--- src/rtl/element_wise_pkg.sv ---
// Shared types and constants for the element-wise output packer.
// Format codes, saturation limits and the packed output word.
package element_wise_pkg;

    localparam logic [1:0] PACK_FMT_INT8  = 2'b00;
    localparam logic [1:0] PACK_FMT_INT16 = 2'b01;
    localparam logic [1:0] PACK_FMT_FP32  = 2'b10;

    localparam logic signed [32:0] INT8_MIN  = -33'sd128;
    localparam logic signed [32:0] INT8_MAX  = 33'sd127;
    localparam logic signed [32:0] INT16_MIN = -33'sd32768;
    localparam logic signed [32:0] INT16_MAX = 33'sd32767;

    typedef struct packed {
        logic [31:0] data;
        logic [3:0]  keep;
        logic        last;
    } pack_word_t;

    // Clamp an S33 value to the lane width, or pass FP32 bits through.
    function automatic logic [31:0] sat_elem(
        input logic [1:0]         fmt,
        input logic signed [32:0] res
    );
        logic [31:0] r;
        r = '0;
        unique case (1'b1)
            (fmt == PACK_FMT_INT8): begin
                if (res > INT8_MAX)
                    r[7:0] = 8'h7F;
                else if (res < INT8_MIN)
                    r[7:0] = 8'h80;
                else
                    r[7:0] = res[7:0];
            end
            (fmt == PACK_FMT_INT16): begin
                if (res > INT16_MAX)
                    r[15:0] = 16'h7FFF;
                else if (res < INT16_MIN)
                    r[15:0] = 16'h8000;
                else
                    r[15:0] = res[15:0];
            end
            default: r = res[31:0];
        endcase
        return r;
    endfunction

endpackage

--- src/rtl/element_wise_pack_fifo.sv ---
// First-word-fall-through FIFO of packed output words.
// A push into a full FIFO without a pop is dropped and flagged.
module element_wise_pack_fifo
    import element_wise_pkg::*;
#(
    parameter int DEPTH = 8
) (
    input  logic                     clk,
    input  logic                     rst,
    input  logic                     push,
    input  pack_word_t               wr_word,
    input  logic                     pop,
    output pack_word_t               rd_word,
    output logic [$clog2(DEPTH):0]   count,
    output logic                     full,
    output logic                     empty,
    output logic                     ovf
);

    localparam int AW = $clog2(DEPTH);

    pack_word_t      mem [DEPTH];
    logic [AW-1:0]   wr_ptr;
    logic [AW-1:0]   rd_ptr;
    logic            do_push;
    logic            do_pop;

    assign empty   = (count == '0);
    assign full    = (count == (AW+1)'(DEPTH));
    assign do_pop  = pop && !empty;
    assign do_push = push && (!full || do_pop);
    assign ovf     = push && full && !do_pop;
    assign rd_word = empty ? '0 : mem[rd_ptr];

    // Storage array; contents are qualified by count so no reset needed.
    always_ff @(posedge clk) begin
        if (do_push)
            mem[wr_ptr] <= wr_word;
    end

    // Pointer and occupancy tracking.
    always_ff @(posedge clk or posedge rst) begin
        if (rst) begin
            wr_ptr <= '0;
            rd_ptr <= '0;
            count  <= '0;
        end else begin
            if (do_push)
                wr_ptr <= wr_ptr + 1'b1;
            if (do_pop)
                rd_ptr <= rd_ptr + 1'b1;
            unique case ({do_push, do_pop})
                2'b10:   count <= count + 1'b1;
                2'b01:   count <= count - 1'b1;
                default: count <= count;
            endcase
        end
    end

endmodule

--- src/rtl/element_wise_out_packer.sv ---
// Saturates converted elements, packs them into 32-bit words and
// streams them out over AXI-Stream with a stall back to the pipeline.
module element_wise_out_packer
    import element_wise_pkg::*;
#(
    parameter int SIM_DELAY        = 1,
    parameter int INFO_ALONG_WIDTH = 2,
    parameter int FIFO_DEPTH       = 8,
    parameter int STALL_MARGIN     = 4
) (
    input  logic                        aclk,
    input  logic                        areset,
    input  logic [1:0]                  pack_fmt,
    input  logic signed [32:0]          pack_i_res,
    input  logic [INFO_ALONG_WIDTH-1:0] pack_i_info_along,
    input  logic                        pack_i_vld,
    output logic                        pack_stall,
    output logic [31:0]                 m_axis_data,
    output logic [3:0]                  m_axis_keep,
    output logic                        m_axis_last,
    output logic                        m_axis_valid,
    input  logic                        m_axis_ready,
    output logic                        pack_idle,
    output logic                        ovf_err
);

    localparam int CW = $clog2(FIFO_DEPTH) + 1;

    if (FIFO_DEPTH < 4 || STALL_MARGIN > FIFO_DEPTH || SIM_DELAY < 0)
    begin : g_param_err
        $error("element_wise_out_packer: bad parameters");
    end

    logic          s_vld;
    logic [31:0]   s_data;
    logic          s_last;

    logic [1:0]    cnt;
    logic [31:0]   acc;
    logic [3:0]    keep;

    logic [1:0]    lanes_m1;
    logic [31:0]   word_acc;
    logic [3:0]    word_keep;
    logic          word_done;

    pack_word_t    push_word;
    pack_word_t    head;
    logic [CW-1:0] fifo_count;
    logic          fifo_full;
    logic          fifo_empty;
    logic          fifo_ovf;
    logic [CW-1:0] free_cnt;

    logic          unused_info;
    logic          unused_full;

    assign unused_info = ^pack_i_info_along;
    assign unused_full = fifo_full;

    // Stage S: saturate and register each element with its row-end flag.
    always_ff @(posedge aclk or posedge areset) begin
        if (areset) begin
            s_vld  <= 1'b0;
            s_data <= '0;
            s_last <= 1'b0;
        end else begin
            s_vld <= pack_i_vld;
            if (pack_i_vld) begin
                s_data <= sat_elem(pack_fmt, pack_i_res);
                s_last <= pack_i_info_along[0];
            end
        end
    end

    // Stage P: merge the current element into the partial word.
    always_comb begin
        lanes_m1  = 2'd0;
        word_acc  = acc;
        word_keep = keep;
        unique case (1'b1)
            (pack_fmt == PACK_FMT_INT8): begin
                lanes_m1 = 2'd3;
                word_acc[{cnt, 3'b000} +: 8] = s_data[7:0];
                word_keep[cnt] = 1'b1;
            end
            (pack_fmt == PACK_FMT_INT16): begin
                lanes_m1 = 2'd1;
                word_acc[{cnt[0], 4'b0000} +: 16] = s_data[15:0];
                word_keep[{cnt[0], 1'b0} +: 2] = 2'b11;
            end
            default: begin
                lanes_m1  = 2'd0;
                word_acc  = s_data;
                word_keep = 4'hF;
            end
        endcase
        word_done = s_vld && ((cnt == lanes_m1) || s_last);
    end

    assign push_word.data = word_acc;
    assign push_word.keep = word_keep;
    assign push_word.last = s_last;

    // Stage P state: lane counter and the partially filled word.
    always_ff @(posedge aclk or posedge areset) begin
        if (areset) begin
            cnt  <= '0;
            acc  <= '0;
            keep <= '0;
        end else if (s_vld) begin
            if (word_done) begin
                cnt  <= '0;
                acc  <= '0;
                keep <= '0;
            end else begin
                cnt  <= cnt + 1'b1;
                acc  <= word_acc;
                keep <= word_keep;
            end
        end
    end

    element_wise_pack_fifo #(
        .DEPTH (FIFO_DEPTH)
    ) u_fifo (
        .clk     (aclk),
        .rst     (areset),
        .push    (word_done),
        .wr_word (push_word),
        .pop     (m_axis_ready),
        .rd_word (head),
        .count   (fifo_count),
        .full    (fifo_full),
        .empty   (fifo_empty),
        .ovf     (fifo_ovf)
    );

    // Sticky overflow flag; only reset clears it.
    always_ff @(posedge aclk or posedge areset) begin
        if (areset)
            ovf_err <= 1'b0;
        else if (fifo_ovf)
            ovf_err <= 1'b1;
    end

    assign free_cnt     = CW'(FIFO_DEPTH) - fifo_count;
    assign pack_stall   = (free_cnt < CW'(STALL_MARGIN));
    assign m_axis_valid = !fifo_empty;
    assign m_axis_data  = head.data;
    assign m_axis_keep  = head.keep;
    assign m_axis_last  = head.last;
    assign pack_idle    = !s_vld && (cnt == '0) && fifo_empty;

endmodule

--- config.mk ---
export PLATFORM = ihp-sg13g2
export DESIGN_NAME = element_wise_out_packer
export DESIGN_NICKNAME = d
export VERILOG_FILES = /design/src/rtl/element_wise_pkg.sv /design/src/rtl/element_wise_pack_fifo.sv /design/src/rtl/element_wise_out_packer.sv
export SDC_FILE = /design/constraint.sdc
export NUM_CORES = 1
export LEC_CHECK = 0
export ABC_AREA = 1
export BUFFER_PORTS_ARGS = -buffer_cell sg13g2_buf_2
export CAP_MARGIN = 20
export CELL_PAD_IN_SITES_DETAIL_PLACEMENT = 1
export CELL_PAD_IN_SITES_GLOBAL_PLACEMENT = 2
export CORE_MARGIN = 22
export CORE_UTILIZATION = 35
export DETAILED_ROUTE_END_ITERATION = 12
export GPL_TIMING_DRIVEN = 0
export PLACE_DENSITY = 0.68
export SKIP_LAST_GASP = 1
export SLEW_MARGIN = 10
export SYNTH_ARGS = -nofsm -noshare
export SYNTH_HDL_FRONTEND = slang
export SYNTH_SLANG_ARGS = --single-unit
--- constraint.sdc ---
create_clock -name aclk -period 3.3 [get_ports aclk]
set_input_delay 0.33 -clock aclk [delete_from_list [all_inputs] [get_ports aclk]]
set_output_delay 0.33 -clock aclk [all_outputs]
set_load 0.03 [all_outputs]
==> results of run 1 <==
-- critical path, cell delays in order, from the launching register on --
cell and delay (ps):
dfrbpq_1 170, buf_1 180, inv_1 330, nor2_1 130
buf_1 190, buf_1 340, buf_1 270, buf_1 400
nand2_1 120, nand3_1 70, and3_1 170, buf_2 150
-- final cells by class --
cell class,count,area (µm²)
clock buffer,58,2630
timing repair buffer,257,2010
sequential,379,18600
tie,296,2150
inverter,152,838
multi-input combinational,1322,11500
fill,6469,52800
buffer,163,1510
-- kinds of logic after synthesis --
kind of cell	synth area share
AND/OR/NAND/NOR	0.167
AO/OA/AOI/OAI	0.185
flip-flops	0.572
buffers and inverters	0.0723
XOR/XNOR	0.00268
other	0.000224
-- layout by cell type (no fill, tap or decap), types with 58 or more instances in the layout --
| cell type | Yosys | routed |
|---|---|---|
| buf_16 | 0 | 58 |
| inv_1 | 148 | 148 |
| buf_1 | 91 | 268 |
| tiehi | 1 | 296 |
| buf_2 | 38 | 118 |
| a21oi_1 | 186 | 186 |
| dfrbpq_1 | 379 | 379 |
| nor2_1 | 122 | 122 |
| o21ai_1 | 374 | 374 |
| nand2_1 | 370 | 370 |
| a22oi_1 | 67 | 67 |
| nand3_1 | 96 | 96 |
-- flip-flops by register name, summed over array words and instances, names as in the netlist, 2 cells and up --
name,cells
u_fifo.count,4
s_data,32
u_fifo.rd_ptr,3
keep,4
cnt,2
acc,32
u_fifo.mem,296
u_fifo.wr_ptr,3
-- worst min-delay path by stage --
| stage | slack, ps | end | start | depth (start not counted) |
|---|---|---|---|---|
| global placement | 270 | keep[1] | keep[1] | 2 |
| CTS | 90 | s_vld | pack_i_vld | 1 |
| finish | 140 | s_vld | pack_i_vld | 1 |
| detailed placement | 270 | keep[1] | keep[1] | 2 |
| floorplan | 260 | keep[1] | keep[1] | 2 |
| global route | 90 | s_vld | pack_i_vld | 1 |
-- power breakdown --
part	total (mW)	internal, mW	switching, mW
Combinational	5.76	1.75	4.01
Sequential	9.18	8.60	0.586
Clock	4.02	2.56	1.46
Total	19.0	12.9	6.05
-- stage by stage --
step | power, mW | worst slack, ps
2_1_floorplan | 12.2 | 1320
3_3_place_gp | 14.5 | 594
3_5_place_dp | 15.0 | 389
4_1_cts | 19.0 | 39.0
5_1_grt | 19.8 | 5.07
6_report | 19.0 | 179
-- routing by layer --
layer / wire [µm] / global-route usage / share of wire / vias up
Metal1: - / - / - / 8026
Metal5: 108 / 0 / 0.0010 / -
Metal4: 3450 / 0.00408 / 0.032 / 16
Metal3: 49500 / 0.190 / 0.46 / 363
Metal2: 54800 / 0.273 / 0.51 / 7951
==> reports/results.txt, run 1 <==
Well Taps = 0
first-pass GRT wire length = 151 mm
routed wire length = 108 mm
final std cells w/o fill = 2627
area of placed instances = 36600 µm²
r2r worst-path depth = 15
most frequent cell after synthesis = dfrbpq_1
router iterations before antenna repair = 5
sequential element share of the synthesized area = 0.572
power per cell area = 483 nW/µm²
synthesized area = 32400 µm²
NumNets Final = 2669
gpl congestion = 0.505
Max FO, Critical Path = 8
Initial Utilization = 0.353
# Post-CTS Setup Buffers = 0
drt drc = 0
via count = 16400
area of the die = 121000 µm²
reg2reg setup slack = 880 ps
Area Overhead vs Synth = 20.9%
GRT Util Overall = 0.115
initial antenna violation count = 0
Post-synth top flop = dfrbpq_1
Longest Clk Path Bufs = 3
CP Capture Type = output pin
drt via density = 6.23
FP Rows = 80
Diodes inserted = 0
cells after synthesis = 2017
worst path required time = 2970 ps
max-fanout violation count = 0
Placeable Area = 92000 µm²
Die Wd = 348 µm
Reg clk slew, reported paths = 20 ps
die height = 348 µm
largest net degree at the start of global routing = 9
DP HPWL = 85.7 mm
relative slew slack = 0.788
total gr overflow = 0
CP Capture Point = m_axis_data[30]
Num CTS Buffers = 57
kind of critical path = flop to output pin
leakage power = 3270 nW
hold-fix buffers at CTS = 0
post-cts sizing count = 0
R2R Path Start = cnt[0]
Yosys cell types = 26
number of max-cap violations = 0
TritonCTS clock tree = built
Worst VDD drop = 6.94 mV
syn_area_per_cell = 16.1 µm²
Yosys reg bits = 379
post-layout instance area = 39200 µm²
Synth area leaders = dfrbpq_1 57%, o21ai_1 10%, nand2_1 8.3%
worst slew pin tran = 532 ps
Final setup viols = 0
Layout Utilization = 0.426
Worst Setup Start Kind = flop
io pins = 82
number of DRC markers in iteration 0 = 965
Clock Latency Late Sink = 290 ps
placed cells = 2569
final hold violations = 0
cell taking the most area after synthesis = dfrbpq_1
CTS H-tree lvls = 3
IO Port Bufs = 79
crit path from = u_fifo.rd_ptr[1]
ANT nets after route = 0
crit path time final = 3120 ps
setup tns final = 0 ps
FF-to-FF End = u_fifo.mem[6][16]
Hold Path Class = input pin to flop
area share of the largest cell type after synthesis = 0.572
vias in the first global route = 17300
number of clock sinks = 379
Syn. warnings = 1
worst endpoint data arrival time = 2790 ps
top post-synthesis cells by count = 379 x dfrbpq_1, 374 x o21ai_1, 370 x nand2_1, 186 x a21oi_1, 148 x inv_1
CTS root buffer = buf_16
RSZ-0062 raised after global routing = false
Final Cycle Share = 0.946
status = finished, final reports clean
Slew Viols, Final = 0
Clock Skew = 8.24 ps
layout cell share with drive strength beyond 1 = 0.0872
Fmax achieved = 0.320 GHz
WL/cell = 41.1 µm
Hold Worst Slack = 143 ps
Note: power is estimated with default switching activity, not from simulation.
==> inputs of run 2 (changes only) <==
--- a/config.mk
+++ b/config.mk
@@ -10,11 +10,14 @@
 export CAP_MARGIN = 20
 export CELL_PAD_IN_SITES_DETAIL_PLACEMENT = 1
 export CELL_PAD_IN_SITES_GLOBAL_PLACEMENT = 2
+export CORE_ASPECT_RATIO = 1.75
 export CORE_MARGIN = 22
 export CORE_UTILIZATION = 35
 export DETAILED_ROUTE_END_ITERATION = 12
 export GPL_TIMING_DRIVEN = 0
 export PLACE_DENSITY = 0.68
+export REMOVE_ABC_BUFFERS = 1
+export SETUP_SLACK_MARGIN = 0.15
 export SKIP_LAST_GASP = 1
 export SLEW_MARGIN = 10
 export SYNTH_ARGS = -nofsm -noshare
==> run 2 against run 1 <==
Effect of this change:
- via count decreased by 4.7%
- critical endpoint is now m_axis_data[18]
- largest cell class unchanged
- clock power down 1%
- sequential cell count stayed put
- sequential power hardly changed
- highest routed layer unchanged
- final cell count down 2.6%
- clock skew up 0.56 ps
- power is 4.0% lower
- critical path depth rose by 1
- cell area down 2.1%
==> reports/results.txt, run 2 (synthesis results as in run 1) <==
status = finished, final reports clean
total gr overflow = 0 (unchanged)
crit path time final = 2980 ps (-137 ps)
GRT Util Overall = 0.0954 (-0.0193)
max-fanout violation count = 0 (unchanged)
hold-fix buffers at CTS = 0 (unchanged)
area of the multi-input gates = 11500 µm² (unchanged)
Die Wd = 274 µm (-21%)
reg2reg setup slack = 680 ps (-200 ps)
CTS root buffer = buf_16
CTS H-tree lvls = 3 (unchanged)
worst slew pin tran = 575 ps (+42.4 ps)
r2r worst-path depth = 13 (-2)
NumNets Final = 2600 (-2.6%)
post-cts sizing count = 0 (unchanged)
gpl congestion = 0.507 (+0.38%)
WL/cell = 35.1 µm (-14%)
Slew Viols, Final = 0 (unchanged)
Metal3 wire len = 38.6 mm (-22%)
TritonCTS clock tree = built
R2R Path Start = cnt[0]
IO Port Bufs = 80 (+1.3%)
number of max-cap violations = 0 (unchanged)
Final Cycle Share = 0.904 (-0.0415)
Clock Skew = 8.79 ps (+0.556 ps)
layout cell share with drive strength beyond 1 = 0.0629 (-0.0242)
first-pass GRT wire length = 131 mm (-13%)
Pwr Total = 18.2 mW (-4.0%)
Worst Setup Start Kind = flop
leakage power = 3330 nW (+1.8%)
number of DRC markers in iteration 0 = 675 (-30%)
Hold Path Class = input pin to flop
DP HPWL = 69.8 mm (-19%)
Reg clk slew, reported paths = 30 ps (about the same)
# fillers = 6464 (-0.077%)
RSZ-0062 raised after global routing = false
Worst Hold Depth = 3 (+2)
FP Rows = 106 (+33%)
die height = 447 µm (+28%)
placed cells = 2500 (-2.7%)
Biggest register = u_fifo.mem
worst path required time = 2970 ps (about the same)
Max FO, Critical Path = 8 (unchanged)
commonest non-fill, non-tap cell in the layout = dfrbpq_1
io pins = 82 (unchanged)
Worst VDD drop = 9.38 mV (+35%)
Diodes inserted = 0 (unchanged)
worst endpoint data arrival time = 2650 ps (-140 ps)
FF-to-FF End = u_fifo.mem[3][27]
Placeable Area = 92100 µm² (+0.11%)
CP Capture Type = output pin
Area Overhead vs Synth = 18.4%
router iterations before antenna repair = 4 (-1)
detailed-routing wirelength on Metal2 = 49.4 mm (-9.9%)
Min-Delay Endpoint = s_last
drt drc = 0 (unchanged)
hold path start = pack_i_info_along[0]
routed wire length = 89.9 mm (-17%)
# Post-CTS Setup Buffers = 0 (unchanged)
final std cells w/o fill = 2558 (-2.6%)
ANT nets after route = 0 (unchanged)
Clock Latency Late Sink = 280 ps (about the same)
drt via density = 6.10 (-2.1%)
via count = 15600 (-4.7%)
area of the die = 122000 µm² (+0.87%)
kind of critical path = flop to output pin
Top Registers = u_fifo.mem (296), acc (32), s_data (32)
Fmax achieved = 0.335 GHz (+4.6%)
Longest Clk Path Bufs = 3 (unchanged)
initial antenna violation count = 7 (+7)
vias in the first global route = 16400 (-5.3%)
Final setup viols = 0 (unchanged)
largest net degree at the start of global routing = 9 (unchanged)
final hold violations = 0 (unchanged)
Num CTS Buffers = 57 (unchanged)
Register Area = 18600 µm² (unchanged)
commonest cells after routing, fill and taps aside = 379 x dfrbpq_1, 374 x o21ai_1, 370 x nand2_1
WL Metal4 = 1.93 mm (-44%)
max FFs per register = 296 (unchanged)
power per cell area = 474 nW/µm² (-1.9%)
number of clock sinks = 379 (unchanged)
Well Taps = 0 (unchanged)
Initial Utilization = 0.352 (-0.000375)
relative slew slack = 0.771 (-0.0169)
[run 2: changes by cell type in the layout (fill, tap and decap cells not counted)]
cell,change
buf_8,-1
buf_2,-34
buf_1,-1
buf_4,-33
[run 2: power breakdown]
part           internal (mW)  total, mW  switching [mW]
Clock                   2.56       3.96            1.40
Sequential              8.60       9.18           0.581
Combinational           1.63       5.06            3.44
[run 2: worst max path at each step]
| stage | startpoint | cells after the start | endpoint | slack (ps) |
|---|---|---|---|---|
| CTS | u_fifo.rd_ptr[1] | 11 | m_axis_data[29] | 210 |
| global route | pack_fmt[1] | 18 | u_fifo.mem[3][5] | 160 |
| detailed placement | pack_fmt[1] | 19 | u_fifo.mem[4][2] | -40 |
| global placement | u_fifo.rd_ptr[0] | 5 | m_axis_data[29] | -4420 |
| finish | u_fifo.rd_ptr[0] | 12 | m_axis_data[18] | 320 |
| floorplan | u_fifo.rd_ptr[0] | 4 | m_axis_data[23] | -600 |
[run 2: final cells by class]
cell class / count / area share
multi-input cells: 1322 / 0.300
flip-flops and latches: 379 / 0.483
tie cells: 296 / 0.0559
inverters: 152 / 0.0218
clock buffers: 58 / 0.0685
repair buffers: 351 / 0.0703
[run 2: routing by layer]
layer   GRT usage  up-vias  part of all wire
Metal4    0.00139        4             0.021
Metal5          0        -          0.000067
Metal2      0.244     7477              0.55
Metal1          -     7885                 -
Metal3      0.146      228              0.43
[run 2: through the flow]
stage	instance area [µm²]	worst slack (ps)	util	hold slack, ps	TNS, ps
final	38400	316	0.417	230	0
after global routing	38400	158	0.417	176	0
after CTS	38400	206	0.417	170	0
after detailed placement	35800	-42.9	0.388	276	-123
after global placement	33800	-4420	0.367	273	-255360
after floorplan	33100	-603	-	262	-22000
[run 2: worst max-delay path, stage by stage, from the launching register on]
cell	delay, ps
dfrbpq_1	170
buf_1	240
buf_1	230
buf_1	230
nand2_1	110
inv_1	60
buf_1	260
buf_1	290
buf_1	300
a21oi_1	120
nand3_1	70
and3_1	160
buf_2	130
==> inputs of run 3 (changes only) <==
--- a/config.mk
+++ b/config.mk
@@ -8,14 +8,13 @@
 export ABC_AREA = 1
 export BUFFER_PORTS_ARGS = -buffer_cell sg13g2_buf_2
 export CAP_MARGIN = 20
-export CELL_PAD_IN_SITES_DETAIL_PLACEMENT = 1
-export CELL_PAD_IN_SITES_GLOBAL_PLACEMENT = 2
 export CORE_ASPECT_RATIO = 1.75
 export CORE_MARGIN = 22
 export CORE_UTILIZATION = 35
 export DETAILED_ROUTE_END_ITERATION = 12
 export GPL_TIMING_DRIVEN = 0
-export PLACE_DENSITY = 0.68
+export MAX_ROUTING_LAYER = Metal4
+export PLACE_DENSITY = 0.49
 export REMOVE_ABC_BUFFERS = 1
 export SETUP_SLACK_MARGIN = 0.15
 export SKIP_LAST_GASP = 1
==> run 3 against run 2 <==
Effect of this change:
- fmax rose by 3.9%
- non-clock buffer count shrank 6
- sequential power is essentially flat
- die area unchanged
- setup slack better by 110 ps
- sequential cell count unchanged
- sequential share of layout area about the same
- cell area hardly changed
- utilization hardly changed
- largest power group unchanged
==> reports/results.txt, run 3 (synthesis results as in run 1) <==
number of DRC markers in iteration 0 = 818 (+21%)
Biggest register = u_fifo.mem
final hold violations = 0 (unchanged)
placed cells = 2494 (-0.24%)
router iterations before antenna repair = 4 (unchanged)
area of the die = 122000 µm² (unchanged)
Reg clk slew, reported paths = 30 ps (about the same)
family with the most delay on the worst path = buffers and inverters
drt drc = 0 (unchanged)
first-pass GRT wire length = 122 mm (-6.7%)
Final Cycle Share = 0.870 (-0.0343)
commonest non-fill, non-tap cell in the layout = dfrbpq_1
DP HPWL = 65.0 mm (-6.9%)
routed wire length = 83.9 mm (-6.7%)
max FFs per register = 296 (unchanged)
# Post-CTS Setup Buffers = 0 (unchanged)
Setup WS post-layout = 429 ps (+113 ps)
Slew Viols, Final = 0 (unchanged)
largest net degree at the start of global routing = 9 (unchanged)
Max FO, Critical Path = 8 (unchanged)
number of max-cap violations = 0 (unchanged)
switching part of the total = 0.293 (-0.00455)
setup tns final = 0 ps (unchanged)
Power Internal = 12.8 mW (about the same)
drt via density = 6.11 (+0.26%)
slowest stage cell, crit path = buf_1
Clock Skew = 6.17 ps (-2.62 ps)
max-fanout violation count = 0 (unchanged)
Top Registers = u_fifo.mem (296), acc (32), s_data (32)
worst slew pin tran = 562 ps (-13.0 ps)
crit path time final = 2870 ps (-113 ps)
power per cell area = 472 nW/µm² (-0.52%)
Initial Utilization = 0.352 (unchanged)
status = finished, final reports clean
CP Cell Sequence = buf_2, buf_1, buf_1, nor2_2, inv_4, buf_1, nand2_1, nand3_1, nand2_2, nand2_2, nor2_2, nand2_1, buf_1, buf_1, buf_1, buf_1, nand2_1, o21ai_1
CTS H-tree lvls = 3 (unchanged)
TritonCTS clock tree = built
Metal3 wire len = 38.2 mm (-1.1%)
CP peak stage delay = 280 ps (-20 ps)
final std cells w/o fill = 2552 (-0.23%)
Layout Utilization = 0.417 (about the same)
R2R Path Start = cnt[0]
clock group share of total power = 0.219 (about the same)
Worst path most repeated cell = buf_1
Worst Setup Start Kind = input pin
Longest Clk Path Bufs = 3 (unchanged)
logic gate share of total power = 0.274 (-0.004)
vias in the first global route = 15800 (-3.5%)
NumNets Final = 2594 (-0.23%)
via count = 15600 (+0.026%)
io pins = 82 (unchanged)
initial antenna violation count = 1 (-6)
kind of critical path = input pin to flop
CP Depth = 18 (+6)
WL Metal4 = 3.00 mm (+56%)
Placeable Area = 92100 µm² (unchanged)
Final setup viols = 0 (unchanged)
Switch Pwr = 5.31 mW (-2.1%)
Clock Latency Late Sink = 290 ps (about the same)
Worst VDD drop = 17.1 mV (+83%)
Hold Path Class = input pin to flop
number of clock sinks = 379 (unchanged)
relative slew slack = 0.776 (+0.00520)
worst path required time = 3450 ps (+480 ps)
WL/cell = 32.9 µm (-6.5%)
detailed-routing wirelength on Metal2 = 42.7 mm (-14%)
die height = 447 µm (unchanged)
crit path from = pack_fmt[1]
DP Worst Slack = -160 ps (-117 ps)
CTS root buffer = buf_16
FF-to-FF End = u_fifo.mem[4][35]
reg2reg setup slack = 790 ps (+110 ps)
Diodes inserted = 0 (unchanged)
CP Capture Type = flop
Num CTS Buffers = 57 (unchanged)
Fmax achieved = 0.348 GHz (+3.9%)
WP buf/inv = 9 (+1)
commonest cells after routing, fill and taps aside = 378 x dfrbpq_1, 374 x o21ai_1, 370 x nand2_1
r2r worst-path depth = 13 (unchanged)
Pwr Total = 18.1 mW (-0.56%)
hold-fix buffers at CTS = 0 (unchanged)
Area Overhead vs Synth = 18.3% (about the same)
CP Capture Point = u_fifo.mem[4][35]
RSZ-0062 raised after global routing = false
Well Taps = 0 (unchanged)
GRT Util Overall = 0.123 (+0.0272)
layout cell share with drive strength beyond 1 = 0.0674 (+0.00446)
gpl congestion = 0.620 (+22%)
Seq pwr share = 0.508 (+0.004)
leakage power = 3530 nW (+6.1%)
Die Wd = 274 µm (unchanged)
total gr overflow = 0 (unchanged)
worst endpoint data arrival time = 3020 ps (+370 ps)
FP Rows = 106 (unchanged)
IO Port Bufs = 80 (unchanged)
ANT nets after route = 0 (unchanged)
-- run 3: cell count changes in the layout (fill, tap and decap cells not counted) --
cell      previous run  this run
buf_2               84        91
buf_1              267       253
dfrbpq_1           379       378
nor2_2               6         7
inv_2                3         4
nor2_1             122       121
dfrbpq_2             0         1
buf_4                0         1
inv_1              148       147
-- run 3: layer usage --
metal | part of all wire | GRT usage
Metal2 | 0.51 | 0.214
Metal3 | 0.46 | 0.144
Metal4 | 0.036 | 0.00411
Metal5 | 0 | -
-- run 3: worst min-delay path, cell delays in order --
cell	delay [ps]
buf_2	60
nand2_1	30
o21ai_1	40
-- run 3: timing repair --
| item | 4_1_cts | 5_1_grt |
|---|---|---|
| endpoints found under the setup margin | 36 | 9 |
| pin swaps | 1 | 0 |
| gates resized for setup | 12 | 4 |
-- run 3: layout make-up --
cell class	instances	area, µm²
clock buffer	58	2630
tie	296	2150
inverter	152	840
multi-input combinational	1322	11500
sequential	379	18600
fill	5769	53700
timing repair buffer	345	2680
-- run 3: how the worst min path moves through the flow --
| stage | start | endpoint | cells after the start |
|---|---|---|---|
| 6_report | pack_i_info_along[0] | s_last | 3 |
| 5_1_grt | pack_i_info_along[0] | s_last | 3 |
| 4_1_cts | pack_i_info_along[0] | s_last | 3 |
| 3_5_place_dp | ovf_err | ovf_err | 2 |
| 3_3_place_gp | keep[2] | keep[2] | 2 |
| 2_1_floorplan | keep[1] | keep[1] | 2 |
-- run 3: power by group through the flow --
stage          clock (mW)  sequential [mW]  combinational [mW]
2_1_floorplan           0             9.22                2.85
3_3_place_gp            0             9.55                4.43
3_5_place_dp            0             9.23                5.01
4_1_cts              3.98             9.18                5.05
5_1_grt              4.14             9.30                5.59
6_report             3.96             9.19                4.96
-- run 3: metrics by stage --
step	cell area, µm²	hold slack [ps]
final	38400	212
after global routing	38400	183
after CTS	38400	169
after detailed placement	35700	278
after global placement	33800	274
after floorplan	33100	262
